**config.mk**
```make
export PLATFORM = ihp-sg13g2
export DESIGN_NAME = axi_dma_lite_regs
export DESIGN_NICKNAME = d
export VERILOG_FILES = /design/src/rtl/axi_dma_lite_regs.sv
export SDC_FILE = /design/constraint.sdc
export NUM_CORES = 1
export LEC_CHECK = 0
export BUFFER_PORTS_ARGS = -buffer_cell sg13g2_buf_2
export CORE_MARGIN = 18
export CORE_UTILIZATION = 53
export CTS_CLUSTER_SIZE = 8
export DETAILED_ROUTE_END_ITERATION = 8
export PLACE_DENSITY = 0.89
export SLEW_MARGIN = 20
export SYNTH_ARGS = -nofsm -noshare
export SYNTH_HDL_FRONTEND = slang
export SYNTH_SLANG_ARGS = --single-unit
```
**constraint.sdc**
```tcl
create_clock -name S_AXI_ACLK -period 1.3 [get_ports S_AXI_ACLK]
set_input_delay 0.13 -clock S_AXI_ACLK [delete_from_list [all_inputs] [get_ports S_AXI_ACLK]]
set_output_delay 0.13 -clock S_AXI_ACLK [all_outputs]
set_load 0.05 [all_outputs]
```
**src/rtl/axi_dma_lite_regs.sv**
```systemverilog
// AXI4-Lite control/status register block for a two-channel (MM2S/S2MM) DMA datamover.
// Optional feature macro: DMA_LITE_SLVERR_EN (SLVERR on unmapped offsets and illegal DMASR writes).
module axi_dma_lite_regs #(
    parameter int S_AXI_ADDR_WIDTH = 32,
    parameter int S_AXI_DATA_WIDTH = 32,
    parameter int LEN_WIDTH        = 26
) (
    input  logic                          S_AXI_ACLK,
    input  logic                          S_AXI_ARESETN,
    input  logic [S_AXI_ADDR_WIDTH-1:0]   S_AXI_AWADDR,
    input  logic [2:0]                    S_AXI_AWPROT,
    input  logic                          S_AXI_AWVALID,
    output logic                          S_AXI_AWREADY,
    input  logic [S_AXI_DATA_WIDTH-1:0]   S_AXI_WDATA,
    input  logic [3:0]                    S_AXI_WSTRB,
    input  logic                          S_AXI_WVALID,
    output logic                          S_AXI_WREADY,
    output logic [1:0]                    S_AXI_BRESP,
    output logic                          S_AXI_BVALID,
    input  logic                          S_AXI_BREADY,
    input  logic [S_AXI_ADDR_WIDTH-1:0]   S_AXI_ARADDR,
    input  logic [2:0]                    S_AXI_ARPROT,
    input  logic                          S_AXI_ARVALID,
    output logic                          S_AXI_ARREADY,
    output logic [S_AXI_DATA_WIDTH-1:0]   S_AXI_RDATA,
    output logic [1:0]                    S_AXI_RRESP,
    output logic                          S_AXI_RVALID,
    input  logic                          S_AXI_RREADY,
    output logic                          MM2S_START,
    output logic                          S2MM_START,
    output logic [31:0]                   MM2S_ADDR,
    output logic [31:0]                   S2MM_ADDR,
    output logic [LEN_WIDTH-1:0]          MM2S_LEN,
    output logic [LEN_WIDTH-1:0]          S2MM_LEN,
    input  logic                          MM2S_DONE,
    input  logic                          S2MM_DONE,
    output logic                          MM2S_IRQ,
    output logic                          S2MM_IRQ
);

    typedef enum logic {ST_IDLE = 1'b0, ST_BUSY = 1'b1} ch_state_t;

    localparam logic [5:0] A_MM2S_CR  = 6'h00;
    localparam logic [5:0] A_MM2S_SR  = 6'h01;
    localparam logic [5:0] A_MM2S_SA  = 6'h06;
    localparam logic [5:0] A_MM2S_LEN = 6'h0A;
    localparam logic [5:0] A_S2MM_CR  = 6'h0C;
    localparam logic [5:0] A_S2MM_SR  = 6'h0D;
    localparam logic [5:0] A_S2MM_DA  = 6'h12;
    localparam logic [5:0] A_S2MM_LEN = 6'h16;
    localparam logic [1:0] RESP_OKAY   = 2'b00;
    localparam logic [1:0] RESP_SLVERR = 2'b10;

    function automatic logic [31:0] f_lane_mask(input logic [3:0] strb);
        return {{8{strb[3]}}, {8{strb[2]}}, {8{strb[1]}}, {8{strb[0]}}};
    endfunction

    function automatic logic [31:0] f_merge(input logic [31:0] old_v, input logic [31:0] new_v,
                                            input logic [3:0] strb);
        return (old_v & ~f_lane_mask(strb)) | (new_v & f_lane_mask(strb));
    endfunction

    logic                 r_aw_full, r_w_full, r_awready, r_wready, r_bvalid;
    logic [5:0]           r_aw_idx;
    logic [31:0]          r_w_data;
    logic [3:0]           r_w_strb;
    logic [1:0]           r_bresp;
    logic                 r_arready, r_rvalid;
    logic [31:0]          r_rdata;
    logic [1:0]           r_rresp;

    ch_state_t            r_state [2];
    logic [1:0]           r_rs, r_ioc_en, r_ioc, r_irq, r_start;
    logic [31:0]          r_addr [2];
    logic [LEN_WIDTH-1:0] r_len [2];

    logic                 w_aw_hs, w_w_hs, w_ar_hs, w_commit, w_wr_ok, w_wr_err, w_rd_err;
    logic                 w_aw_full_nxt, w_w_full_nxt, w_rvalid_nxt;
    logic                 w_wr_map, w_wr_ch, w_wr_cr, w_wr_sr, w_wr_sa, w_wr_len, w_sr_bad;
    logic [1:0]           w_wr_chsel, w_done, w_idle, w_go;
    logic [1:0]           w_cr_we, w_sr_we, w_sa_we, w_len_we;
    logic [31:0]          w_wmask;
    logic [LEN_WIDTH-1:0] w_len_mask;
    logic [LEN_WIDTH-1:0] w_len_new [2];
    ch_state_t            w_st_nxt [2];
    logic                 w_rd_map;
    logic [31:0]          w_rd_data;
    logic                 w_unused_bits;

    assign w_aw_hs  = S_AXI_AWVALID & r_awready;
    assign w_w_hs   = S_AXI_WVALID & r_wready;
    assign w_ar_hs  = S_AXI_ARVALID & r_arready;
    // A new update may retire only when no response is pending or the pending one drains now.
    assign w_commit = r_aw_full & r_w_full & (~r_bvalid | S_AXI_BREADY);
    assign w_wr_ok  = w_commit & ~w_wr_err;
    assign w_done   = {S2MM_DONE, MM2S_DONE};
    assign w_wmask  = f_lane_mask(r_w_strb);
    assign w_len_mask = w_wmask[LEN_WIDTH-1:0];
    assign w_sr_bad = |(r_w_data & w_wmask & ~32'h0000_1000);

    assign w_aw_full_nxt = w_commit ? 1'b0 : (w_aw_hs ? 1'b1 : r_aw_full);
    assign w_w_full_nxt  = w_commit ? 1'b0 : (w_w_hs ? 1'b1 : r_w_full);
    assign w_rvalid_nxt  = w_ar_hs ? 1'b1 : ((r_rvalid & S_AXI_RREADY) ? 1'b0 : r_rvalid);

    assign w_unused_bits = ^{S_AXI_AWPROT, S_AXI_ARPROT,
                             S_AXI_AWADDR[S_AXI_ADDR_WIDTH-1:8], S_AXI_AWADDR[1:0],
                             S_AXI_ARADDR[S_AXI_ADDR_WIDTH-1:8], S_AXI_ARADDR[1:0]};

`ifdef DMA_LITE_SLVERR_EN
    assign w_wr_err = ~w_wr_map | (w_wr_sr & w_sr_bad);
    assign w_rd_err = ~w_rd_map;
`else
    logic w_unused_cfg;
    assign w_wr_err     = 1'b0;
    assign w_rd_err     = 1'b0;
    assign w_unused_cfg = w_wr_map ^ w_sr_bad ^ w_rd_map;
`endif

    // Decode the held write address into register kind and channel.
    always_comb begin
        w_wr_map = 1'b1;
        w_wr_ch  = 1'b0;
        w_wr_cr  = 1'b0;
        w_wr_sr  = 1'b0;
        w_wr_sa  = 1'b0;
        w_wr_len = 1'b0;
        case (r_aw_idx)
            A_MM2S_CR:  w_wr_cr = 1'b1;
            A_MM2S_SR:  w_wr_sr = 1'b1;
            A_MM2S_SA:  w_wr_sa = 1'b1;
            A_MM2S_LEN: w_wr_len = 1'b1;
            A_S2MM_CR:  begin w_wr_ch = 1'b1; w_wr_cr  = 1'b1; end
            A_S2MM_SR:  begin w_wr_ch = 1'b1; w_wr_sr  = 1'b1; end
            A_S2MM_DA:  begin w_wr_ch = 1'b1; w_wr_sa  = 1'b1; end
            A_S2MM_LEN: begin w_wr_ch = 1'b1; w_wr_len = 1'b1; end
            default:    w_wr_map = 1'b0;
        endcase
        if (w_wr_ch) begin
            w_wr_chsel = 2'b10;
        end else begin
            w_wr_chsel = 2'b01;
        end
    end

    // Per-channel write enables, start qualification and IDLE/BUSY next state.
    always_comb begin
        w_idle   = 2'b00;
        w_go     = 2'b00;
        w_cr_we  = 2'b00;
        w_sr_we  = 2'b00;
        w_sa_we  = 2'b00;
        w_len_we = 2'b00;
        for (int c = 0; c < 2; c++) begin
            w_idle[c]    = (r_state[c] == ST_IDLE);
            w_cr_we[c]   = w_wr_ok & w_wr_cr  & w_wr_chsel[c];
            w_sr_we[c]   = w_wr_ok & w_wr_sr  & w_wr_chsel[c];
            w_sa_we[c]   = w_wr_ok & w_wr_sa  & w_wr_chsel[c];
            w_len_we[c]  = w_wr_ok & w_wr_len & w_wr_chsel[c];
            w_len_new[c] = (r_len[c] & ~w_len_mask) | (r_w_data[LEN_WIDTH-1:0] & w_len_mask);
            w_go[c]      = w_len_we[c] & w_idle[c] & r_rs[c] & (|r_w_strb) & (|w_len_new[c]);
            case (r_state[c])
                ST_IDLE: w_st_nxt[c] = w_go[c] ? ST_BUSY : ST_IDLE;
                ST_BUSY: w_st_nxt[c] = w_done[c] ? ST_IDLE : ST_BUSY;
                default: w_st_nxt[c] = ST_IDLE;
            endcase
        end
    end

    // Read mux on the live AR address; registers sampled before any same-cycle write lands.
    always_comb begin
        w_rd_map  = 1'b1;
        w_rd_data = 32'h0000_0000;
        case (S_AXI_ARADDR[7:2])
            A_MM2S_CR:  w_rd_data = {19'd0, r_ioc_en[0], 11'd0, r_rs[0]};
            A_MM2S_SR:  w_rd_data = {19'd0, r_ioc[0], 10'd0, w_idle[0], ~r_rs[0] & w_idle[0]};
            A_MM2S_SA:  w_rd_data = r_addr[0];
            A_MM2S_LEN: w_rd_data = {{(32-LEN_WIDTH){1'b0}}, r_len[0]};
            A_S2MM_CR:  w_rd_data = {19'd0, r_ioc_en[1], 11'd0, r_rs[1]};
            A_S2MM_SR:  w_rd_data = {19'd0, r_ioc[1], 10'd0, w_idle[1], ~r_rs[1] & w_idle[1]};
            A_S2MM_DA:  w_rd_data = r_addr[1];
            A_S2MM_LEN: w_rd_data = {{(32-LEN_WIDTH){1'b0}}, r_len[1]};
            default:    begin w_rd_map = 1'b0; w_rd_data = 32'h0000_0000; end
        endcase
    end

    // Write channel holding registers, registered READYs and the B response.
    always_ff @(posedge S_AXI_ACLK or negedge S_AXI_ARESETN) begin
        if (!S_AXI_ARESETN) begin
            r_aw_full <= 1'b0;
            r_w_full  <= 1'b0;
            r_awready <= 1'b0;
            r_wready  <= 1'b0;
            r_aw_idx  <= 6'd0;
            r_w_data  <= 32'h0000_0000;
            r_w_strb  <= 4'h0;
            r_bvalid  <= 1'b0;
            r_bresp   <= RESP_OKAY;
        end else begin
            r_aw_full <= w_aw_full_nxt;
            r_w_full  <= w_w_full_nxt;
            r_awready <= ~w_aw_full_nxt;
            r_wready  <= ~w_w_full_nxt;
            if (w_aw_hs) r_aw_idx <= S_AXI_AWADDR[7:2];
            if (w_w_hs) begin
                r_w_data <= S_AXI_WDATA[31:0];
                r_w_strb <= S_AXI_WSTRB;
            end
            if (w_commit) begin
                r_bvalid <= 1'b1;
                r_bresp  <= w_wr_err ? RESP_SLVERR : RESP_OKAY;
            end else if (S_AXI_BREADY) begin
                r_bvalid <= 1'b0;
            end
        end
    end

    // Read channel: data and response captured on AR accept, held until R handshake.
    always_ff @(posedge S_AXI_ACLK or negedge S_AXI_ARESETN) begin
        if (!S_AXI_ARESETN) begin
            r_arready <= 1'b0;
            r_rvalid  <= 1'b0;
            r_rdata   <= 32'h0000_0000;
            r_rresp   <= RESP_OKAY;
        end else begin
            r_rvalid  <= w_rvalid_nxt;
            r_arready <= ~w_rvalid_nxt;
            if (w_ar_hs) begin
                r_rdata <= w_rd_data;
                r_rresp <= w_rd_err ? RESP_SLVERR : RESP_OKAY;
            end
        end
    end

    // Channel state, control/config registers, completion flag and interrupt.
    always_ff @(posedge S_AXI_ACLK or negedge S_AXI_ARESETN) begin
        if (!S_AXI_ARESETN) begin
            r_rs     <= 2'b00;
            r_ioc_en <= 2'b00;
            r_ioc    <= 2'b00;
            r_irq    <= 2'b00;
            r_start  <= 2'b00;
            for (int c = 0; c < 2; c++) begin
                r_state[c] <= ST_IDLE;
                r_addr[c]  <= 32'h0000_0000;
                r_len[c]   <= '0;
            end
        end else begin
            for (int c = 0; c < 2; c++) begin
                r_state[c] <= w_st_nxt[c];
                r_start[c] <= w_go[c];
                if (w_cr_we[c] & r_w_strb[0]) r_rs[c] <= r_w_data[0];
                if (w_cr_we[c] & r_w_strb[1]) r_ioc_en[c] <= r_w_data[12];
                if (w_sa_we[c] & w_idle[c]) r_addr[c] <= f_merge(r_addr[c], r_w_data, r_w_strb);
                if (w_len_we[c] & w_idle[c]) r_len[c] <= w_len_new[c];
                // A completion landing with a W1C in the same cycle keeps the flag set.
                if (~w_idle[c] & w_done[c]) begin
                    r_ioc[c] <= 1'b1;
                end else if (w_sr_we[c] & r_w_strb[1] & r_w_data[12]) begin
                    r_ioc[c] <= 1'b0;
                end
                r_irq[c] <= r_ioc[c] & r_ioc_en[c];
            end
        end
    end

    assign S_AXI_AWREADY = r_awready;
    assign S_AXI_WREADY  = r_wready;
    assign S_AXI_BVALID  = r_bvalid;
    assign S_AXI_BRESP   = r_bresp;
    assign S_AXI_ARREADY = r_arready;
    assign S_AXI_RVALID  = r_rvalid;
    assign S_AXI_RRESP   = r_rresp;
    assign S_AXI_RDATA   = r_rdata;
    assign MM2S_START    = r_start[0];
    assign S2MM_START    = r_start[1];
    assign MM2S_ADDR     = r_addr[0];
    assign S2MM_ADDR     = r_addr[1];
    assign MM2S_LEN      = r_len[0];
    assign S2MM_LEN      = r_len[1];
    assign MM2S_IRQ      = r_irq[0];
    assign S2MM_IRQ      = r_irq[1];

endmodule

```
== Yosys cells after proc, flatten, opt, wreduce, memory -nomap -nowiden ==
Cells that the tools add are included.
Storage, ports and cells
  input bits: 115
  flip-flop bits (word level): 209
  word-level logic and storage cells: 140
  output and inout bits: 161
Operators by class
  multiplexer cells: 25
  bitwise operators: 63
  reduce and logical (&&, ||, !) cells: 13
  equal/unequal tests: 14
Operator list (number)
  $pmux 32 s8: 1
  $and 32x32->32: 3
  $and 26x26->26: 3
  $or 32x32->32: 2
  $or 26x26->26: 2
  $reduce_or 26->1: 2
  $and 1x1->1: 42
  $eq 6x4->1 const B: 6
  $not 32->32: 1
  $not 26->26: 1
  $eq 6x5->1 const B: 4
  $mux 1: 21
  $eq 6x1->1 const B: 2
  $eq 6x3->1 const B: 2
  $logic_not 6->1: 2
  $not 1->1: 8
  $reduce_or 2->1: 4
  $reduce_or 4->1: 2
  $reduce_bool 2->1: 3
  $pmux 1 s2: 2
  $mux 2: 1
  $or 1x1->1: 1

== Depth between registers and ports, before layout ==
Gate-level depths: netlist of run 1.
  depth in word-level cells: 11
  mapped depth: 9
  depth with buffers taken out: 5

== Worst setup path after synthesis of run 1 ==
No wires, ideal clock.
  path kind: register to register
  start point: register r_bvalid, in the netlist S_AXI_BVALID
  end point: register r_len, in the netlist S2MM_LEN[16]
  data required time: 1176 ps
  buffers on the path: 3
  cell stages (with the launch flop): 9
  clock period less this slack: 1310 ps
  path slack: -10 ps
  library setup time: 124 ps
  arrival time: 1186 ps
  path through: dfrbpq_1 nand2b_1 and4_1 buf_4 nand3_1 buf_2 nor3_2 buf_8 mux2_1
On the way
  cells in the longest elaborated chain, start to end: 6
RTL lines
  start: declaration: RTL line 63  | logic r_aw_full, r_w_full, r_awready, r_wready, r_bvalid;
  start signal: assignment: RTL line 196  | r_bvalid <= 1'b0;
  start signal: assignment: RTL line 209  | r_bvalid <= 1'b1;
  start signal: assignment: RTL line 212  | r_bvalid <= 1'b0;
  $not 1->1: RTL line 94  | assign w_commit = r_aw_full & r_w_full & (~r_bvalid | S_AXI_BREADY);
  $or 1x1->1: RTL line 94
  $and 1x1->1: RTL line 94
  $and 1x1->1 (2 in series): RTL line 158  | w_len_we[c] = w_wr_ok & w_wr_len & w_wr_chsel[c];
  $and 1x1->1: RTL line 254  | if (w_len_we[c] & w_idle[c]) r_len[c] <= w_len_new[c];
  end signal: indexed assignment: RTL line 254
  end: declaration: RTL line 75  | logic [LEN_WIDTH-1:0] r_len [2];
No other way between the ends.
A chain may end at the register's enable or synchronous reset.

== Final worst setup path of run 1 ==
  start point: register r_aw_idx[1]
  end point: register r_addr, in the netlist S2MM_ADDR[0]
On the way
  cells in the longest elaborated chain, start to end: 6
  elaborated cells on any way between the ends: 13
  classes of those cells: eq/ne: 5; mux: 3; bitwise: 3; reduce/logical: 2
RTL lines
  start: declaration: RTL line 64  | logic [5:0] r_aw_idx;
  start signal: assignment: RTL line 203  | if (w_aw_hs) r_aw_idx <= S_AXI_AWADDR[7:2];
  $eq 6x5->1 (tied with other cells)
  $reduce_or 4->1 (no source line) or $reduce_or 2->1 (tied branches)
  $mux 1: RTL line 127  | case (r_aw_idx)
  $mux 2 or $and 1x1->1 (tied branches): RTL line 138, 157
  $and 1x1->1 (*): RTL line 157  | w_sa_we[c] = w_wr_ok & w_wr_sa & w_wr_chsel[c];
  $and 1x1->1 (*): RTL line 253  | if (w_sa_we[c] & w_idle[c]) r_addr[c] <= f_merge(r_addr[c], r_w_data, r_w_strb);
  end signal: indexed assignment: RTL line 253
  end: declaration: RTL line 74  | logic [31:0] r_addr [2];
Mark *: on every way between the ends. The rest lies on a longest branch, timed or not.

==> run summary, run 1 <==
Global-route wire length before repair: 59.2 mm
Inst Count DP: 1,030
Pins Over Slew Limit: 0
Layout cell share with drive strength beyond 1: 30.6%
Core area: 32,000 sq um
Clk buf depth: 3
Worst R2R Start: r_aw_idx[1]$_DFFE_PN0P_
Antenna diodes: 0
Worst Path Max Fanout: 8
Critical path origin: r_aw_idx[1]$_DFFE_PN0P_
Arrival @ worst endpoint: 1.45 ns
Synth top cells by count: dfrbpq_1, mux2_1, nand2_1
Top cells by area, synth: dfrbpq_1, mux2_1, nand2_1
FMAX: 0.784 GHz
Io pins: 276
Pwr dens: 958 nW/um^2
Most frequent cell after synthesis: dfrbpq_1
Rows: 47
Die height: 216 um
Fin crit period: 1.28 ns
Synthesized instance count: 751
N_taps: 0
Place WS: -0.0733 ns
Final non-filler cell total: 1,090
Wire per inst: 36.8 um
Vias in the first global route: 7,320
Layout area overhead: 25.4%
I/O Buffers: 213
Final Skew: 0.00856 ns
Initial antenna violation count: 0
Initial core utilization: 54.0%
Setup-failing EPs final: 0
Synth unique cells: 34
Max-fanout violation count: 0
Register area share after synthesis: 59.3%
Vias per cell: 6.48
Synth Area per Inst: 23.0 sq um
Req. time, crit path: 1.48 ns
Max cap viols: 0
# DRC: 0
Hold crit path type: input pin to flop
Final Cycle Share: 98.1%
DR iter-0 viols: 510
Remaining Overflow, GRT: 0
Placer Congestion: 0.576
Max_slew headroom: 88.7%
Crit end category: flop
Clock sinks: 209
Design Area, Final: 21,600 sq um
Antenna Nets Post-Route: 0
Final Hold Vio Count: 0
Placed Area: 19,700 sq um
Leakage: 837 nW
Mapped Area: 17,300 sq um
Fin worst setup slack: 0.0247 ns
Final Net Count: 1,204
Unrepaired setup endpoints after global routing: true
Most used DFF post-synth: dfrbpq_1
Fill count: 1,378
Min-delay src: S_AXI_WDATA[7]
Synth top area share: 59.3%
Final wirelength: 40.1 mm
Drt pass-1 iters: 4
CTS tree: done
Status: finished, final reports clean
Die area: 46,800 sq um
Clock Latency Late Sink: 0.30 ns
Die W: 216 um
Setup CP Type: flop to flop
All-Layer GR Usage: 11.1%
TritonCTS buffer count: 32
H-tree depth: 2
CTS root buf: buf_8
Leading area contributor after synthesis: dfrbpq_1
Vias: 7,061
Reg clk slew, reported paths: 0.03 ns
Final core utilization: 67.7%
Detailed Place HPWL: 30.6 mm
Peak VDD IR: 0.0109 V
Largest net degree at the start of global routing: 9
Total negative slack: 0 ns
Slew at the pin closest to its max-slew limit: 0.284 ns
Startpoint types: flop
Seq cells post-synth: 209
Synth Warn #: 1
area by class of cell:
cell class / instances / area [sq um] / area share (%)
Sequential cell: 209 / 10200 / 47.4
Multi-Input combinational cell: 459 / 6180 / 28.6
Timing Repair Buffer: 364 / 3630 / 16.8
Clock buffer: 34 / 1430 / 6.62
Inverter: 19 / 103 / 0.478
Tie cell: 4 / 29.0 / 0.134
Clock inverter: 1 / 5.44 / 0.0252
report_power, final:
group	internal [W]	switching [W]	total (W)
Sequential	0.0105	0.000842	0.0113
Combinational	0.00170	0.00240	0.00410
Clock	0.00350	0.00184	0.00534
Total	0.0157	0.00508	0.0207
path summary, 6_finish.rpt:
check,end,slack (ns),cells past startpoint
max,S2MM_ADDR[0]$_DFFE_PN0P_,0.02,7
min,r_w_data[7]$_DFFE_PN0P_,0.03,2
max reg2reg,S2MM_ADDR[0]$_DFFE_PN0P_,0.02,7
min reg2reg,S_AXI_RDATA[27]$_DFFE_PN0P_,0.28,2
max in group asynchronous,r_w_data[16]$_DFFE_PN0P_,0.68,3
min in group asynchronous,S2MM_LEN[2]$_DFFE_PN0P_,0.21,2
per-layer routing:
layer   vias up  GRT usage, %  wire length (um)
Metal2     3312          28.1             20800
Metal3      215          17.3             17900
Metal4        0         0.261              1280
Metal5        -             0                 0
Metal1     3534             -                 -
flip-flops by register name (all words and copies together), names as in the netlist, 2 cells and up:
| signal | cells |
|---|---|
| MM2S_ADDR | 32 |
| MM2S_LEN | 26 |
| S2MM_ADDR | 32 |
| S2MM_LEN | 26 |
| S_AXI_RDATA | 32 |
| r_aw_idx | 6 |
| r_ioc | 2 |
| r_ioc_en | 2 |
| r_irq | 2 |
| r_rs | 2 |
| r_start | 2 |
| r_state | 2 |
| r_w_data | 32 |
| r_w_strb | 4 |
layout by cell type, fill, tap and decap left out, types with 2 or more instances in the layout:
cell type / count
nor2b_1: 2
nor4_2: 6
o21ai_1: 22
nor3_2: 13
nand3_1: 32
buf_4: 8
nor4_1: 13
mux2_1: 191
buf_8: 27
nor2_2: 2
nor3_1: 12
and3_1: 2
dlygate4sd3_1: 16
and2_1: 5
nor2b_2: 2
xnor2_1: 2
inv_1: 20
or3_1: 3
a22oi_1: 39
buf_16: 29
nor2_1: 8
dfrbpq_2: 6
tielo: 4
dfrbpq_1: 203
a21oi_1: 2
nand2_1: 64
nand4_1: 3
nand2b_1: 10
or4_1: 9
a21o_1: 5
or2_1: 4
buf_1: 81
a221oi_1: 3
buf_2: 237
per-stage QoR:
stage	hold WS [ns]	power [W]
final	0.0267	0.0207
after floorplan	0.227	0.0138
after CTS	0.000425	0.0206
after global routing	0.000277	0.0214
after global placement	0.271	0.0151
after detailed placement	0.278	0.0152
critical path, stage by stage, from the launching register on:
cell and delay [ns]:
dfrbpq_2 0.19, nor2b_2 0.12, a22oi_1 0.13, or3_1 0.18, buf_2 0.11, nor3_2 0.12, buf_8 0.13, mux2_1 0.16
logic make-up (layout without fill, tap and decap cells):
logic type      after synthesis  in the layout  share of synthesized area, %
compound gates               71             71                          4.33
xor+xnor                      2              2                         0.168
buf+inv                      82            418                          5.15
flops                       209            209                          59.3
mux                         191            191                          20.1
other cells                   1              4                        0.0421
simple gates                195            195                          10.9
repair_timing:
item                                    in CTS  in global routing
pin swaps                                    3                  9
hold endpoints to repair                     5                 11
setup buffers                                0                  9
gates cloned                                 0                  0
hold buffers                                 5                 11
endpoints found under the setup margin      14                118
resized for setup                            3                 19
(Power assumes the default switching activity.)
==> run 2: changes to the inputs <==
Settings changed: ABC_AREA from default to 1, CORE_UTILIZATION 53 to 54, PLACE_DENSITY 0.89 to 0.84.
==> run 2 against run 1 <==
Clock power is essentially flat; sequential power grew 9.7%; critical path depth is 7 higher; worst hold slack lost 0.0082 ns; combinational power up 72%; synthesized area grew 8.2%.
==> run summary, run 2 <==
Status: finished, final reports clean
Multi-input logic area: 7020 sq um (+14%)
Crit end category: flop
FMAX: 0.808 GHz (+3.1%)
Final wirelength: 45.5 mm (+14%)
Seq cells post-synth: 209 (unchanged)
Peak VDD IR: 0.0149 V (+36%)
Hold crit path type: input pin to flop
Place WS: -0.0466 ns (+0.0267 ns)
Pins Over Slew Limit: 0 (unchanged)
CP dominant cell by count: nand2_2
Total negative slack: 0 ns (unchanged)
Worst Path Max Fanout: 8 (unchanged)
Synth top area share: 54.8% (-4.5 points)
Final Cycle Share: 95.2% (-2.9 points)
Metal3 WL post-DR: 20.1 mm (+12%)
Pwr dens: 1060 nW/um^2 (+11%)
Metal4 WL post-DR: 1.90 mm (+49%)
# DRC: 0 (unchanged)
Clock sinks: 209 (unchanged)
Setup-failing EPs final: 0 (unchanged)
Placer Congestion: 0.537 (-6.8%)
Startpoint types: input pin
CP cell instances: dlygate4sd3_1 > buf_2 > nor2_1 > nor2_2 > inv_2 > a21oi_2 > nand2_2 > nor2_2 > buf_8 > buf_16 > nand2_2 > buf_8 > nand2_1 > nand2_2
Initial antenna violation count: 0 (unchanged)
CTS root buf: buf_8
Vias per cell: 6.00 (-7.3%)
Synthesized instance count: 1,199 (+60%)
Max-fanout violation count: 0 (unchanged)
Most frequent cell after synthesis: nand2_1
Antenna Nets Post-Route: 0 (unchanged)
Vias in the first global route: 9,316 (+27%)
Initial core utilization: 55.5% (+1.6 points)
Register area share after synthesis: 54.8% (-4.5 points)
Arrival @ worst endpoint: 1.42 ns (-0.03 ns)
Routed Metal2 length: 23.6 mm (+13%)
Final Net Count: 1,678 (+39%)
FF+latch area: 10,200 sq um (about the same)
Clk buf depth: 3 (unchanged)
H-tree depth: 2 (unchanged)
Layout area overhead: 25.1%
TritonCTS buffer count: 32 (unchanged)
Rows: 48 (+2.1%)
Leading area contributor after synthesis: dfrbpq_1
Fill count: 1,580 (+15%)
DR iter-0 viols: 538 (+5.5%)
CTS tree: done
Fin worst setup slack: 0.0630 ns (+0.0383 ns)
Commonest non-fill, non-tap cell in the layout: nand2_1
Die W: 222 um (+2.5%)
Reg clk slew, reported paths: 0.03 ns (about the same)
Max_slew headroom: 89.0% (+0.30 points)
Final Hold Vio Count: 0 (unchanged)
Peak per-stage delay on the critical path: 0.35 ns (+0.16 ns)
Synth Area per Inst: 15.6 sq um (-32%)
Mapped Area: 18,700 sq um (+8.2%)
Antenna diodes: 0 (unchanged)
Setup CP Type: input pin to flop
Io pins: 276 (unchanged)
Slew at the pin closest to its max-slew limit: 0.277 ns (-0.00756 ns)
Synth Warn #: 1 (unchanged)
Synth top cells by count: nand2_1, dfrbpq_1, nor2_1
Wire per inst: 29.1 um (-21%)
Top cells by area, synth: dfrbpq_1, nand2_1, nor2_1
Top Layer Used: Metal4
Synth unique cells: 26 (-24%)
Die height: 222 um (+2.5%)
Die area: 49,300 sq um (+5.2%)
Fin crit period: 1.24 ns (-0.0383 ns)
Detailed Place HPWL: 35.5 mm (+16%)
I/O Buffers: 213 (unchanged)
All-Layer GR Usage: 11.8% (+0.70 points)
Largest net degree at the start of global routing: 9 (unchanged)
Drt pass-1 iters: 5 (+1)
Global-route wire length before repair: 66.8 mm (+13%)
Final Skew: 0.00359 ns (-0.00498 ns)
Layout cell share with drive strength beyond 1: 24.1% (-6.4 points)
Unrepaired setup endpoints after global routing: true
Max cap viols: 0 (unchanged)
Worst path slowest cell: dlygate4sd3_1
Leakage: 816 nW (-2.5%)
Clock Latency Late Sink: 0.30 ns (about the same)
Tot Pwr: 0.0248 W (+20%)
N_taps: 0 (unchanged)
Req. time, crit path: 1.48 ns (about the same)
Core area: 33,600 sq um (+5.1%)
Vias: 9,388 (+33%)
Remaining Overflow, GRT: 0 (unchanged)
Most frequent cells in the layout: nand2_1, buf_2, dfrbpq_1, nor2_1, inv_1
Most used DFF post-synth: dfrbpq_1
==> run 2: changes by cell type after synthesis, moves of 7 or more <==
cell      previous run  this run
a21oi_1              2        75
a22oi_1             39        20
inv_1               19       111
mux2_1             191        32
nand2_1             65       314
nand2_2              0        14
nand2b_1            10         3
nand3_1             32        82
nor2_1               9       149
nor2b_1              3        13
nor3_2              12         3
nor4_1              17         0
o21ai_1             22        70
or4_1                9         0
==> run 2: per-layer routing <==
layer	up-vias	global-route usage, %
Metal5	-	0
Metal1	4723	-
Metal2	4383	29.3
Metal3	282	18.7
Metal4	0	0.322
==> run 2: worst max-delay path, delay by kind of cell <==
family | cells | cell delay (ns)
compound gates | 1 | 0.07
simple gates | 7 | 0.43
buf+inv | 6 | 0.77
==> run 2: per-stage QoR <==
| stage | instances | hold slack [ns] | utilization [%] | area [sq um] |
|---|---|---|---|---|
| 3_5_place_dp | 1502 | 0.280 | 63.1 | 21200 |
| 3_3_place_gp | 1502 | 0.271 | 63.1 | 21200 |
| 2_1_floorplan | 1202 | 0.212 | - | 18700 |
| 4_1_cts | 1542 | 0.000650 | 67.7 | 22800 |
| 5_1_grt | 1564 | 0.00143 | 69.5 | 23300 |
| 6_report | 1564 | 0.0185 | 69.5 | 23300 |
==> run 2: cell families after synthesis <==
kind of cell	count (synthesis)	synth area share (%)
other cells	1	0.0389
compound gates	166	8.29
buf+inv	179	8.03
mux	32	3.11
flops	209	54.8
simple gates	612	25.7
==> run 2: cell type report <==
type / instances / area share, %
flip-flops and latches: 209 / 43.9
multi-input cells: 810 / 30.1
repair buffers: 390 / 17.0
clock buffers: 34 / 6.14
inverters: 116 / 2.80
tie cells: 4 / 0.124
clock inverters: 1 / 0.0233
==> run 2: worst paths after layout <==
check,startpoint,end,slack [ns],cells after the start
max,S_AXI_BREADY,MM2S_ADDR[14]$_DFFE_PN0P_,0.06,14
min,S_AXI_AWADDR[5],r_aw_idx[3]$_DFFE_PN0P_,0.02,3
max reg2reg,r_aw_idx[1]$_DFFE_PN0P_,MM2S_ADDR[14]$_DFFE_PN0P_,0.07,13
min reg2reg,r_ioc[0]$_DFFE_PN0P_,r_irq[0]$_DFF_PN0_,0.29,2
max in group asynchronous,S_AXI_ARESETN,MM2S_LEN[21]$_DFFE_PN0P_,0.73,3
min in group asynchronous,S_AXI_ARESETN,MM2S_ADDR[19]$_DFFE_PN0P_,0.23,2
==> run 2: report_power, final <==
| group | switching, W | internal (W) |
|---|---|---|
| Combinational | 0.00482 | 0.00223 |
| Sequential | 0.00112 | 0.0113 |
| Clock | 0.00186 | 0.00350 |
| Total | 0.00780 | 0.0170 |
==> run 2: what timing repair did <==
| item | 4_1_cts | 5_1_grt |
|---|---|---|
| setup endpoints to repair | 31 | 116 |
| hold endpoints to repair | 3 | 14 |
| pin swaps | 1 | 6 |
| hold buffers | 3 | 14 |
| setup buffers | 2 | 8 |
| resized for setup | 0 | 60 |
==> run 3: changes to the inputs <==
Settings changed: RECOVER_POWER from default to 25.
==> run 3 against run 2 <==
Final cell count unchanged; critical endpoint unchanged; cell area decreased by 0.31%; die area unchanged; maximum frequency decreased by 0.15%; critical path type unchanged; first-iteration DRC count increased by 3.2%.
==> run summary, run 3 (synthesis gave the netlist of run 2 again) <==
Final Net Count: 1,678 (unchanged)
Fin worst setup slack: 0.0611 ns (-0.00191 ns)
Final core utilization: 69.2% (-0.22 points)
Peak VDD IR: 0.0149 V (about the same)
Core area: 33,600 sq um (unchanged)
Rows: 48 (unchanged)
Reg-to-reg slack, setup: 0.07 ns (about the same)
Clock Latency Late Sink: 0.30 ns (about the same)
FF-to-FF End: MM2S_ADDR[14]$_DFFE_PN0P_
Commonest non-fill, non-tap cell in the layout: nand2_1
Antenna diodes: 0 (unchanged)
Initial core utilization: 55.5% (unchanged)
Min-delay src: S_AXI_AWADDR[5]
Clock sinks: 209 (unchanged)
Die W: 222 um (unchanged)
FMAX: 0.807 GHz (-0.15%)
Clk buf depth: 3 (unchanged)
Detailed Place HPWL: 35.5 mm (unchanged)
Status: finished, final reports clean
Max-fanout violation count: 0 (unchanged)
Vias per cell: 6.02 (+0.31%)
Most frequent cells in the layout: nand2_1, buf_2, dfrbpq_1, nor2_1, inv_1
Req. time, crit path: 1.48 ns (about the same)
Setup CP Type: input pin to flop
H-tree depth: 2 (unchanged)
Arrival @ worst endpoint: 1.42 ns (about the same)
Final wirelength: 45.5 mm (about the same)
Tot Pwr: 0.0248 W (about the same)
Fin crit period: 1.24 ns (+0.00191 ns)
Final Skew: 0.00451 ns (+0.000928 ns)
Worst R2R Start: r_aw_idx[1]$_DFFE_PN0P_
Place WS: -0.0466 ns (unchanged)
Final Cycle Share: 95.3% (+0.15 points)
Worst Path Max Fanout: 8 (unchanged)
Unrepaired setup endpoints after global routing: true
Crit end category: flop
Die area: 49,300 sq um (unchanged)
Initial antenna violation count: 0 (unchanged)
Layout area overhead: 24.7%
Setup-failing EPs final: 0 (unchanged)
Slew at the pin closest to its max-slew limit: 0.254 ns (-0.0225 ns)
Global-route wire length before repair: 66.8 mm (unchanged)
Hold crit path type: input pin to flop
Pwr dens: 1070 nW/um^2 (+0.24%)
CTS tree: done
FF+latch area: 10,200 sq um (unchanged)
Pins Over Slew Limit: 0 (unchanged)
Vias: 9,417 (+0.31%)
Drt pass-1 iters: 5 (unchanged)
Hold EP: r_aw_idx[3]$_DFFE_PN0P_
Largest net degree at the start of global routing: 9 (unchanged)
CTS root buf: buf_8
Multi-input logic area: 7020 sq um (unchanged)
Fill count: 1,588 (+0.51%)
All-Layer GR Usage: 11.8% (unchanged)
Vias in the first global route: 9,316 (unchanged)
TritonCTS buffer count: 32 (unchanged)
Io pins: 276 (unchanged)
Max_slew headroom: 89.9% (+0.90 points)
Placer Congestion: 0.537 (unchanged)
Max cap viols: 0 (unchanged)
Reg clk slew, reported paths: 0.03 ns (about the same)
N_taps: 0 (unchanged)
DR iter-0 viols: 555 (+3.2%)
Final Hold Vio Count: 0 (unchanged)
Remaining Overflow, GRT: 0 (unchanged)
I/O Buffers: 213 (unchanged)
Leakage: 818 nW (+0.21%)
Cells on worst reg2reg path: 12 (-1)
# DRC: 0 (unchanged)
Worst Hold Depth: 3 (unchanged)
Startpoint types: input pin
Antenna Nets Post-Route: 0 (unchanged)
Wire per inst: 29.1 um (about the same)
Layout cell share with drive strength beyond 1: 23.6% (-0.51 points)
Die height: 222 um (unchanged)
[run 3: changes by cell type in the layout (fill, tap and decap cells not counted)]
cell,delta
buf_8,-4
buf_2,-4
buf_1,+8
[run 3: layout make-up]
class	count	share of cell area, %
tie cells	4	0.125
repair buffers	390	16.7
inverters	116	2.81
clock inverters	1	0.0234
flip-flops and latches	209	44.0
clock buffers	34	6.16
multi-input cells	810	30.2
[run 3: power breakdown]
group	total [W]	internal (W)	switching (W)
sequential	0.0124	0.0113	0.00112
clock	0.00536	0.00350	0.00186
combinational	0.00703	0.00222	0.00481
total	0.0248	0.0170	0.00779
[run 3: through the flow]
stage	TNS, ns	std cells	instance area [sq um]	hold slack (ns)
2_1_floorplan	0	1202	18700	0.212
3_3_place_gp	-0.0205	1502	21200	0.271
3_5_place_dp	-0.411	1502	21200	0.280
4_1_cts	0	1542	22800	0.000650
5_1_grt	-0.108	1564	23300	0.00143
6_report	0	1564	23300	0.0191
[run 3: worst max path at each step]
stage                                         from                         to  slack [ns]  depth (start not counted)
after floorplan           S_AXI_BVALID$_DFFE_PN0P_  MM2S_ADDR[16]$_DFFE_PN0P_        0.21                         11
after CTS                  r_aw_idx[1]$_DFFE_PN0P_  MM2S_ADDR[27]$_DFFE_PN0P_       0.006                         11
after detailed placement   r_aw_idx[1]$_DFFE_PN0P_  MM2S_ADDR[14]$_DFFE_PN0P_       -0.05                         10
after global routing       r_aw_idx[3]$_DFFE_PN0P_  MM2S_ADDR[30]$_DFFE_PN0P_       -0.02                         11
after global placement     r_aw_idx[1]$_DFFE_PN0P_  MM2S_ADDR[13]$_DFFE_PN0P_      -0.006                         10
final                                 S_AXI_BREADY  MM2S_ADDR[14]$_DFFE_PN0P_        0.06                         14
[run 3: what timing repair did]
item | in CTS | in global routing
gates resized for setup | 0 | 60
endpoints found under the setup margin | 31 | 116
hold buffers | 3 | 14
pin swaps | 1 | 6
hold endpoints to repair | 3 | 14
setup buffers | 2 | 8
[run 3: critical path: stages]
cell,delay [ns]
dlygate4sd3_1,0.35
buf_2,0.08
nor2_1,0.04
nor2_2,0.07
inv_2,0.05
a21oi_2,0.07
nand2_2,0.07
nor2_2,0.08
buf_8,0.10
buf_16,0.08
nand2_2,0.08
buf_8,0.11
nand2_1,0.04
nand2_2,0.05
[run 3: layer usage]
metal / GRT usage, % / wire length [um]
Metal2: 29.3 / 23300
Metal3: 18.7 / 20100
Metal4: 0.322 / 2150
Metal5: 0 / 0
